### src/rtl/octree_cmd_dispatcher.sv
// Command queue in front of the octree controller: buffers host ops, issues one at a time on ctrl.
// Latency: push into empty queue while idle -> pop next edge -> ctrl valid for one cycle after that.
// Backpressure: cmd_ready = registered fifo_count < FIFO_DEPTH; next issue waits for matching done or watchdog.
module octree_cmd_dispatcher #(
  parameter int CONTROL_WIDTH  = 8,
  parameter int DATA_WIDTH     = 32,
  parameter int FIFO_DEPTH     = 8,
  parameter int TIMEOUT_CYCLES = 4096
) (
  input  logic                          clk,
  input  logic                          rst_n,
  input  logic                          cmd_valid,
  output logic                          cmd_ready,
  input  logic [1:0]                    cmd_op,
  input  logic [DATA_WIDTH-1:0]         cmd_data,
  input  logic                          flush,
  output logic [CONTROL_WIDTH-1:0]      ctrl,
  output logic [DATA_WIDTH-1:0]         op_data,
  input  logic                          search_done,
  input  logic                          add_done,
  input  logic                          del_done,
  output logic                          busy,
  output logic [$clog2(FIFO_DEPTH):0]   fifo_count,
  output logic                          timeout_err
);

  localparam int PTR_W = $clog2(FIFO_DEPTH);
  localparam int CNT_W = PTR_W + 1;
  localparam int WD_W  = $clog2(TIMEOUT_CYCLES + 1);

  localparam logic [1:0] ST_IDLE      = 2'd0;
  localparam logic [1:0] ST_ISSUE     = 2'd1;
  localparam logic [1:0] ST_WAIT_DONE = 2'd2;

  // Queue storage is not reset; the pointers and count define what is valid.
  logic [1:0]            mem_op   [FIFO_DEPTH];
  logic [DATA_WIDTH-1:0] mem_data [FIFO_DEPTH];

  logic [1:0]               state_q, state_d;
  logic [PTR_W-1:0]         wr_ptr_q, wr_ptr_d;
  logic [PTR_W-1:0]         rd_ptr_q, rd_ptr_d;
  logic [CNT_W-1:0]         count_q, count_d;
  logic [1:0]               cur_op_q, cur_op_d;
  logic [DATA_WIDTH-1:0]    op_data_q, op_data_d;
  logic [CONTROL_WIDTH-1:0] ctrl_q, ctrl_d;
  logic [WD_W-1:0]          wd_q, wd_d;
  logic                     timeout_err_q, timeout_err_d;

  logic push, pop, match_done, timeout_hit;

  assign cmd_ready   = (count_q < CNT_W'(FIFO_DEPTH));
  assign fifo_count  = count_q;
  assign ctrl        = ctrl_q;
  assign op_data     = op_data_q;
  assign timeout_err = timeout_err_q;
  assign busy        = (state_q != ST_IDLE) || (count_q != '0);

  // Handshake qualification: op 0 is swallowed, flush drops a same-edge push and blocks the pop.
  always_comb begin
    push = cmd_valid && cmd_ready && (cmd_op != 2'd0) && !flush;
    pop  = (state_q == ST_IDLE) && (count_q != '0) && !flush;
    case (cur_op_q)
      2'd1:    match_done = search_done;
      2'd2:    match_done = add_done;
      2'd3:    match_done = del_done;
      default: match_done = 1'b0;
    endcase
  end

  // Next-state for the queue pointers/count, FSM, watchdog and output registers.
  always_comb begin
    wr_ptr_d      = wr_ptr_q;
    rd_ptr_d      = rd_ptr_q;
    count_d       = count_q;
    state_d       = state_q;
    cur_op_d      = cur_op_q;
    op_data_d     = op_data_q;
    wd_d          = wd_q;
    timeout_hit   = 1'b0;

    if (push) wr_ptr_d = wr_ptr_q + PTR_W'(1);
    if (pop)  rd_ptr_d = rd_ptr_q + PTR_W'(1);

    if (flush) begin
      count_d  = '0;
      rd_ptr_d = wr_ptr_q;
      wr_ptr_d = wr_ptr_q;
    end else if (push && !pop) begin
      count_d = count_q + CNT_W'(1);
    end else if (pop && !push) begin
      count_d = count_q - CNT_W'(1);
    end

    case (state_q)
      ST_IDLE: begin
        if (pop) begin
          cur_op_d  = mem_op[rd_ptr_q];
          op_data_d = mem_data[rd_ptr_q];
          state_d   = ST_ISSUE;
        end
      end
      ST_ISSUE: begin
        wd_d    = '0;
        state_d = ST_WAIT_DONE;
      end
      ST_WAIT_DONE: begin
        // A done on the final watchdog cycle still counts as success.
        if (match_done) begin
          state_d = ST_IDLE;
        end else if (wd_q == WD_W'(TIMEOUT_CYCLES - 1)) begin
          timeout_hit = 1'b1;
          state_d     = ST_IDLE;
        end else begin
          wd_d = wd_q + WD_W'(1);
        end
      end
      default: state_d = ST_IDLE;
    endcase

    // A fresh timeout is recorded even if flush clears the old flag on the same edge.
    timeout_err_d = (timeout_err_q && !flush) || timeout_hit;
    ctrl_d        = (state_d == ST_ISSUE) ? CONTROL_WIDTH'(cur_op_d) : '0;
  end

  // Queue storage write.
  always_ff @(posedge clk) begin
    if (push) begin
      mem_op[wr_ptr_q]   <= cmd_op;
      mem_data[wr_ptr_q] <= cmd_data;
    end
  end

  // State registers with asynchronous clear.
  always_ff @(posedge clk or negedge rst_n) begin
    if (!rst_n) begin
      state_q       <= ST_IDLE;
      wr_ptr_q      <= '0;
      rd_ptr_q      <= '0;
      count_q       <= '0;
      cur_op_q      <= '0;
      op_data_q     <= '0;
      ctrl_q        <= '0;
      wd_q          <= '0;
      timeout_err_q <= 1'b0;
    end else begin
      state_q       <= state_d;
      wr_ptr_q      <= wr_ptr_d;
      rd_ptr_q      <= rd_ptr_d;
      count_q       <= count_d;
      cur_op_q      <= cur_op_d;
      op_data_q     <= op_data_d;
      ctrl_q        <= ctrl_d;
      wd_q          <= wd_d;
      timeout_err_q <= timeout_err_d;
    end
  end

endmodule

### config.mk
export PLATFORM = ihp-sg13g2
export DESIGN_NAME = octree_cmd_dispatcher
export DESIGN_NICKNAME = d
export VERILOG_FILES = /design/src/rtl/octree_cmd_dispatcher.sv
export SDC_FILE = /design/constraint.sdc
export NUM_CORES = 1
export LEC_CHECK = 0
export BUFFER_PORTS_ARGS = -buffer_cell sg13g2_buf_1
export CORE_MARGIN = 20
export CORE_UTILIZATION = 45
export DETAILED_ROUTE_END_ITERATION = 10
export GPL_TIMING_DRIVEN = 0
export PLACE_DENSITY = 0.7
export SYNTH_ARGS = -nofsm -noshare
export SYNTH_HDL_FRONTEND = slang
export SYNTH_SLANG_ARGS = --single-unit
### constraint.sdc
create_clock -name clk -period 3.99 [get_ports clk]
set_clock_uncertainty 0.1 [all_clocks]
set_input_delay 0.399 -clock clk [delete_from_list [all_inputs] [get_ports clk]]
set_output_delay 0.399 -clock clk [all_outputs]
set_load 0.01 [all_outputs]
==> summary.txt, run 1 <==
CTS
  • Post-CTS Resized: 0
  • CTS tree: done
  • Post-CTS Hold Fix Bufs: 0
  • Clock buffer depth: 3
  • H-tree depth: 3
  • Clock transition at path regs: 0.03 ns
  • Clock root buffer: buf_8
  • Clk sinks: 334
  • Total setup buffers inserted after CTS: 0
  • Cts bufs inserted: 51
  • Worst-Skew Late Latency: 0.32 ns

Synth
  • Synth warnings: 1
  • Syn Area/Cell: 25.8 sq um
  • Netlist cell types: 38
  • Sequential share of the synthesized area: 58.3%
  • Syn Std Cell Area: 28000 sq um
  • Primary FF master, synth: dfrbpq_1
  • Syn Inst Count: 1089
  • Yosys reg bits: 334

STA
  • Setup violations, final: 0
  • Pins over their fanout limit: 0
  • Final Max Tran Viols: 0
  • Slew @ Worst Pin: 0.525 ns
  • Rel. slew slack: 79.1%
  • Achievable Freq: 449 MHz
  • Period utilization: 55.8%
  • Setup TNS: 0 ns
  • Fin. Hold Viols: 0
  • RSZ-0062 raised after global routing: false
  • Tmin final: 2.23 ns

Layout
  • Design Area, Final: 33300 sq um
  • Fraction of layout cells with a size suffix above 1: 8.82%
  • Area Overhead vs Synth: 18.8%
  • Diode count: 0
  • Nets: 1578

Place
  • IO Port Bufs: 46
  • Placed Area: 30900 sq um
  • Placed wire-length estimate: 39200 um
  • Gpl congestion: 0.486

Die
  • # Taps: 0
  • Die area: 83900 sq um
  • Core area: 61200 sq um
  • IO Count: 88
  • Die Span Y: 290 um
  • # rows: 65
  • Die Width: 290 um
  • Initial core utilization: 45.8%

Power
  • Worst VDD drop: 11400 uV
  • Power Dens Cells: 363 nW/um^2
  • Static Leak: 1990 nW

Run
  • Max-Cap Viols: 0

Drt
  • Via count: 9208
  • Wirelength per Cell: 33.4 um
  • Post-DRT Antenna Nets: 0
  • Vias per cell: 5.97
  • DRT Wirelength: 51600 um
  • DR DRC count: 0
  • DR iter-0 viols: 341
  • DR pass1 iterations: 4

Critical path
  • Crit path DAT: 2.31 ns
  • Critical Path Sink Type: flop
  • Largest fanout on the critical path: 8
  • Crit Path Class: reg2reg
  • Critical Path Source Type: flop
  • WP data required: 4.08 ns

Run status
  • Status: completed

Global routing
  • Largest net degree at the start of global routing: 9
  • Total track usage: 8.01%
  • Total gr overflow: 0
  • Initial antenna violation count: 0
  • First-pass GRT wire length: 77600 um
  • Vias in the first global route: 10300

Worst hold path
  • Hold Path Class: reg2reg
==> where the power goes <==
group,total [mW],switching [mW],internal (mW)
clock network,2.90,0.991,1.90
logic,2.48,0.901,1.58
registers,6.71,0.414,6.30
==> per-stage QoR <==
step	setup slack, ns	hold slack [ns]	utilization [%]	instances	total power, mW
6_report	1.76	0.175	54.4	1542	12.1
5_1_grt	1.66	0.154	54.4	1542	12.5
4_1_cts	1.77	0.150	54.4	1542	12.1
3_5_place_dp	1.72	0.167	50.5	1484	9.24
3_3_place_gp	1.51	0.158	49.6	1411	9.09
2_1_floorplan	2.45	0.149	-	1365	8.60
==> Yosys cell counts, types with 11 or more instances <==
library cell	count	area share [%]
o21ai_1	51	1.6
buf_8	12	1.0
nand2_1	50	1.3
mux2_1	264	17
buf_2	21	0.68
buf_4	22	1.1
buf_1	64	1.7
nor2_1	13	0.34
mux4_1	68	9.2
nor2b_1	39	1.3
dfrbpq_1	334	58
inv_1	15	0.29
mux2_2	11	0.78
nand3_1	16	0.52
a21oi_1	48	1.6
==> critical path: stages, from the launching register on <==
cell	delay, ns
dfrbpq_1	0.18
buf_4	0.15
buf_2	0.14
buf_1	0.35
buf_4	0.25
buf_1	0.36
mux4_1	0.32
a21oi_1	0.15
o21ai_1	0.08
==> cells in the final DEF (no fill, tap or decap), drive strengths merged <==
cell and n:
a21o 4, nand4 9, nor3 4, mux2 275, a22oi 6, tielo 6, nand3 16, dfrbpq 334
xnor2 4, nand2 51, and4 1, or3 3, nand2b 6, nand3b 1, a21oi 48, o21ai 51
xor2 4, or2 4, a221oi 3, nor2 14, and2 1, inv 16, nor4 2, nor2b 39
buf 300, tiehi 272, mux4 68
==> flip-flops by register name, indices dropped and copies added, names as in the netlist <==
| name | flops |
|---|---|
| cur_op_q | 2 |
| fifo_count | 4 |
| mem_op | 16 |
| timeout_err | 1 |
| ctrl | 2 |
| wd_q | 13 |
| wr_ptr_q | 3 |
| rd_ptr_q | 3 |
| state_q | 2 |
| mem_data | 256 |
| op_data | 32 |
==> worst paths after layout <==
path / end / cells after the start / start / slack [ns]
min reg2reg: wd_q[12] / 2 / wd_q[12] / 0.18
min: wd_q[12] / 2 / wd_q[12] / 0.18
max in group asynchronous: fifo_count[3] / 4 / rst_n / 2.77
max reg2reg: op_data[8] / 8 / rd_ptr_q[0] / 1.76
min in group asynchronous: op_data[15] / 2 / rst_n / 0.52
max: op_data[8] / 8 / rd_ptr_q[0] / 1.76
==> cell type report <==
cell class | count | area (sq um)
fill | 3072 | 27900
sequential | 334 | 16400
multi-input combinational | 614 | 10100
clock buffer | 57 | 2390
tie | 278 | 2020
buffer | 124 | 1480
timing repair buffer | 119 | 864
inverter | 15 | 81.6
clock inverter | 1 | 7.26
==> cells by family (layout without fill, tap and decap cells) <==
family                 after synthesis  in the layout  synth area share, %
multiplexers                       343            343                 27.1
flip-flops                         334            334                 58.3
AND/OR/NAND/NOR                    151            151                 4.74
buffers and inverters              139            316                 5.58
AO/OA/AOI/OAI                      112            112                 3.77
XOR/XNOR                             8              8                0.414
other                                2            278               0.0518
==> metal layers <==
metal / vias up / wire [um] / GRT usage (%)
Metal1: 4856 / - / -
Metal2: 4269 / 27000 / 19.1
Metal3: 81 / 23800 / 13.4
Metal4: 2 / 797 / 0.0509
Metal5: - / 7 / 0
Power figures use the tool's default switching activity.
==> run 2: changes to the inputs <==
- PLACE_DENSITY: 0.7 -> 0.73
- clock period: 3.99 -> 1.9 ns (I/O delays scaled with it)
==> summary.txt, run 2 (synthesis gave the netlist of run 1 again) <==
Run status
  • Status: completed

Layout
  • Largest register by flop count: mem_data
  • Max reg flops: 256
  • Area Overhead vs Synth: 19.1%
  • Design Area, Final: 33400 sq um
  • Most frequent cells in the layout: dfrbpq_1 (334), tiehi (272), mux2_1 (264)
  • Most common cell after layout, fill and taps aside: dfrbpq_1
  • Fraction of layout cells with a size suffix above 1: 9.57%
  • Nets: 1582
  • Post-layout util: 54.6%
  • Diode count: 0

STA
  • Final hold slack: 0.0540 ns
  • Period utilization: 95.0%
  • Pins over their fanout limit: 0
  • Achievable Freq: 554 MHz
  • Final WS setup: 0.0954 ns
  • Tmin final: 1.80 ns
  • Slew @ Worst Pin: 0.492 ns
  • Setup violations, final: 0
  • Final Max Tran Viols: 0
  • Fin. Hold Viols: 0
  • Rel. slew slack: 80.4%

CTS
  • Clock buffer depth: 3
  • H-tree depth: 3
  • CTS tree: done
  • Clock transition at path regs: 0.03 ns
  • Cts bufs inserted: 51
  • Worst-Skew Late Latency: 0.33 ns
  • Clock root buffer: buf_8
  • Clk sinks: 334

Global routing
  • GR Metal2 Demand/Resource: 19.1%
  • Total track usage: 8.05%
  • Most Used Layer, Global Route: Metal2
  • Routing usage on Metal4: 0.260%
  • Largest net degree at the start of global routing: 9
  • First-pass GRT wire length: 77800 um
  • Total gr overflow: 0
  • Initial antenna violation count: 0
  • Vias in the first global route: 10100
  • Grt Metal3 use: 13.4%

Critical path
  • CP Buf/Inv Count: 3
  • WP data required: 1.99 ns
  • Largest fanout on the critical path: 8
  • Max incr delay on CP: 0.40 ns
  • Critical Path Source Type: flop
  • Slowest cell on crit path: buf_1
  • Critical Path Sink Type: flop
  • Crit path DAT: 1.89 ns
  • Crit path cell chain: buf_4 > buf_2 > buf_1 > mux4_1 > nor2b_1 > a21oi_1 > o21ai_1
  • Crit Path Class: reg2reg
  • Delay-heaviest family, CP: buffers and inverters

Drt
  • Vias per cell: 6.00
  • DR pass1 iterations: 4
  • DRT Wirelength: 51700 um
  • DR iter-0 viols: 378
  • Post-DRT Antenna Nets: 0
  • DR DRC count: 0
  • Wirelength per Cell: 33.5 um
  • Via count: 9279

Power
  • Power Dens Cells: 760 nW/um^2
  • Overall power: 25.4 mW
  • Worst VDD drop: 9200 uV
  • Static Leak: 1990 nW

Place
  • Placed wire-length estimate: 39700 um
  • Gpl congestion: 0.491
  • Placed Area: 30900 sq um
  • Pre-CTS setup slack: -0.313 ns
  • IO Port Bufs: 46

Die
  • Die Span Y: 290 um
  • # Taps: 0
  • IO Count: 88
  • Die Width: 290 um
  • Core area: 61200 sq um
  • Die area: 83900 sq um
  • # rows: 65
  • Initial core utilization: 45.8%

Worst hold path
  • Hold Path Class: in2reg

Run
  • Max-Cap Viols: 0
[run 2: cell types whose count changed in the layout (fill, tap and decap cells not counted), sizes merged]
| cell | before | now |
|---|---|---|
| dlygate4sd3 | 0 | 3 |
| buf | 300 | 301 |
[run 2: cell type report]
cell class	instances	area (sq um)
timing repair buffer	123	956
tie	278	2020
clock buffer	57	2390
clock inverter	1	7.26
sequential	334	16400
buffer	124	1480
fill	3101	27800
multi-input combinational	614	10100
inverter	15	81.6
[run 2: routing by layer]
metal   vias up  routed length, um
Metal4        5               1070
Metal2     4287              26700
Metal5        -                 24
Metal3      132              23900
Metal1     4855                  -
[run 2: what timing repair did]
| action | in CTS | in global routing |
|---|---|---|
| setup buffers | 0 | 2 |
| pin swaps | 0 | 1 |
| gates resized for setup | 5 | 9 |
| endpoints found under the setup margin | 10 | 72 |
| cloned | 0 | 0 |
| hold buffers | 3 | 0 |
| hold endpoints to repair | 7 | 0 |
[run 2: report_power, final]
group | total, mW | internal, mW | switching, mW
Clock | 6.05 | 4.00 | 2.05
Combinational | 5.21 | 3.32 | 1.89
Sequential | 14.1 | 13.2 | 0.887
Total | 25.4 | 20.5 | 4.83
[run 2: worst min-delay path: stages]
cell and delay [ns]:
buf_1 0.06, a221oi_1 0.09, nand2_1 0.04, o21ai_1 0.06
[run 2: worst paths after layout]
check / from / to / slack [ns] / depth (start not counted)
hold reg to reg: wd_q[12] / wd_q[12] / 0.17 / 2
min in group asynchronous: rst_n / wd_q[9] / 0.25 / 2
max in group asynchronous: rst_n / op_data[14] / 0.99 / 3
setup reg to reg: rd_ptr_q[0] / op_data[6] / 0.1 / 7
hold / removal: add_done / timeout_err / 0.05 / 4
setup / recovery: rd_ptr_q[0] / op_data[6] / 0.1 / 7
[run 2: metrics by stage]
stage                     instances  TNS [ns]
after floorplan                1365         0
after global placement         1411    -20.16
after detailed placement       1483    -25.85
after CTS                      1544         0
after global routing           1546  -0.00911
final                          1546         0
==> run 3: changes to the inputs <==
- BUFFER_PORTS_ARGS: -buffer_cell sg13g2_buf_1 -> default
- DONT_BUFFER_PORTS: default -> 1
- PLACE_DENSITY: 0.73 -> 0.71
- TNS_END_PERCENT: default -> 20
==> summary.txt, run 3 (synthesis gave the netlist of run 1 again) <==
Layout
  • Area Overhead vs Synth: 18.0%
  • Diode count: 0
  • Max reg flops: 256
  • Fraction of layout cells with a size suffix above 1: 9.92%
  • # fillers: 3064
  • Most frequent cells in the layout: dfrbpq_1 (334), tiehi (272), mux2_1 (264)
  • Nets: 1528
  • Post-layout util: 54.0%
  • Most common cell after layout, fill and taps aside: dfrbpq_1
  • Largest register by flop count: mem_data

STA
  • Period utilization: 94.1%
  • Rel. slew slack: 65.7%
  • Slew @ Worst Pin: 0.859 ns
  • Achievable Freq: 559 MHz
  • Setup violations, final: 0
  • Fin. Hold Viols: 1
  • RSZ-0062 raised after global routing: false
  • Setup TNS: 0 ns
  • Tmin final: 1.79 ns
  • Final Max Tran Viols: 0
  • Final hold slack: -0.00310 ns
  • Pins over their fanout limit: 2

Power
  • Worst VDD drop: 9550 uV
  • Internal Pwr Total: 20.5 mW
  • Logic pwr share: 20.4%
  • Power Dens Cells: 767 nW/um^2
  • Switching fraction of total power: 19.0%
  • Static Leak: 2010 nW
  • Net Sw Power: 4.82 mW
  • Overall power: 25.4 mW
  • Clk pwr share: 23.9%
  • Reg power frac: 55.7%

Die
  • Die Span Y: 290 um
  • Initial core utilization: 45.8%
  • # rows: 65
  • Die Width: 290 um
  • # Taps: 0
  • Core area: 61200 sq um
  • Die area: 83900 sq um
  • IO Count: 88

Drt
  • DRT Wirelength: 51200 um
  • Vias per cell: 6.07
  • Wire length on Metal2: 27300 um
  • DR iter-0 viols: 367
  • Via count: 9062
  • Post-DRT Antenna Nets: 0
  • Wirelength per Cell: 34.3 um
  • DR DRC count: 0
  • Max Used Layer: Metal5
  • DR pass1 iterations: 4
  • WL Metal3: 23600 um
  • Metal4 WL: 325 um

CTS
  • H-tree depth: 3
  • CTS tree: done
  • Clock root buffer: buf_8
  • Cts bufs inserted: 51
  • Worst-Skew Late Latency: 0.32 ns
  • Clk sinks: 334
  • Clock buffer depth: 3
  • Clock transition at path regs: 0.03 ns

Place
  • Gpl congestion: 0.486
  • IO Port Bufs: 0
  • Placed wire-length estimate: 38000 um

Worst hold path
  • Hold Path Class: in2async

Global routing
  • Largest net degree at the start of global routing: 63
  • First-pass GRT wire length: 76900 um
  • Total gr overflow: 0
  • Vias in the first global route: 9949
  • Initial antenna violation count: 0
  • Total track usage: 7.92%

Critical path
  • Max incr delay on CP: 0.22 ns
  • Reg2reg path depth: 10
  • Delay-heaviest family, CP: buffers and inverters
  • Crit path DAT: 1.88 ns
  • Crit path cell chain: buf_8 > buf_2 > nor3_2 > and2_1 > buf_2 > nand3_1 > buf_4 > buf_8 > buf_1 > mux2_1
  • Worst path depth: 10
  • R2R setup slack: 0.11 ns
  • R2r startpoint: fifo_count[3]
  • Worst Setup EP: mem_data[6][7]
  • R2r endpoint: mem_data[6][7]
  • Slowest cell on crit path: dfrbpq_1
  • WP data required: 1.99 ns
  • Crit Path Class: reg2reg
  • CP Buf/Inv Count: 6
  • Critical Path Sink Type: flop
  • Worst Setup SP: fifo_count[3]
  • Critical Path Source Type: flop
  • Largest fanout on the critical path: 8

Run status
  • Status: complete, but fails checks
  • Failing checks: hold timing, fanout limit

Run
  • Max-Cap Viols: 0
## run 3: changes by cell type in the layout (fill, tap and decap cells not counted), sizes merged
cell / delta
buf: -56
dlygate4sd3: +2
## run 3: cell type report
| class | instances | area (sq um) | share of cell area (%) |
|---|---|---|---|
| Buffer | 124 | 1490 | 4.50 |
| Clock buffer | 57 | 2390 | 7.22 |
| Clock inverter | 1 | 7.26 | 0.0219 |
| Inverter | 15 | 81.6 | 0.247 |
| Multi-Input combinational cell | 614 | 10100 | 30.6 |
| Sequential cell | 334 | 16400 | 49.5 |
| Tie cell | 278 | 2020 | 6.10 |
| Timing Repair Buffer | 69 | 619 | 1.87 |
## run 3: worst min-delay path by stage
stage,cells after the start,start,slack (ns),to
3_5_place_dp,2,wd_q[12],0.16,wd_q[12]
4_1_cts,0,rst_n,-0.13,op_data[26]
6_report,1,rst_n,-0.003,op_data[22]
2_1_floorplan,2,wd_q[12],0.15,wd_q[12]
3_3_place_gp,2,wd_q[12],0.16,wd_q[12]
5_1_grt,1,rst_n,-0.01,op_data[22]
## run 3: stage by stage
stage               worst slack, ns  instances  instance area (sq um)
finish                        0.112       1492                  33100
global placement              0.263       1365                  30000
detailed placement           -0.387       1427                  30500
global route                0.00190       1492                  33100
floorplan                     0.568       1365                  30000
CTS                          0.0165       1489                  33000
## run 3: power groups by stage
stage               registers, mW  clock network, mW  logic [mW]
floorplan                    13.8                  0        4.20
CTS                          14.1               6.11        5.20
global placement             14.1                  0        4.94
global route                 14.3               6.35        5.59
finish                       14.1               6.07        5.18
detailed placement           14.2                  0        5.15
## run 3: what timing repair did
action | 4_1_cts | 5_1_grt
pin swaps | 0 | 2
endpoints found under the hold margin | 68 | 31
setup endpoints to repair | 30 | 44
setup buffers | 0 | 1
resized for setup | 8 | 7
hold buffers | 4 | 2
## run 3: per-layer routing
metal / global-route usage [%] / vias up
Metal1: - / 4762
Metal2: 18.9 / 4242
Metal3: 13.3 / 56
Metal4: 0 / 2
Metal5: 0 / -
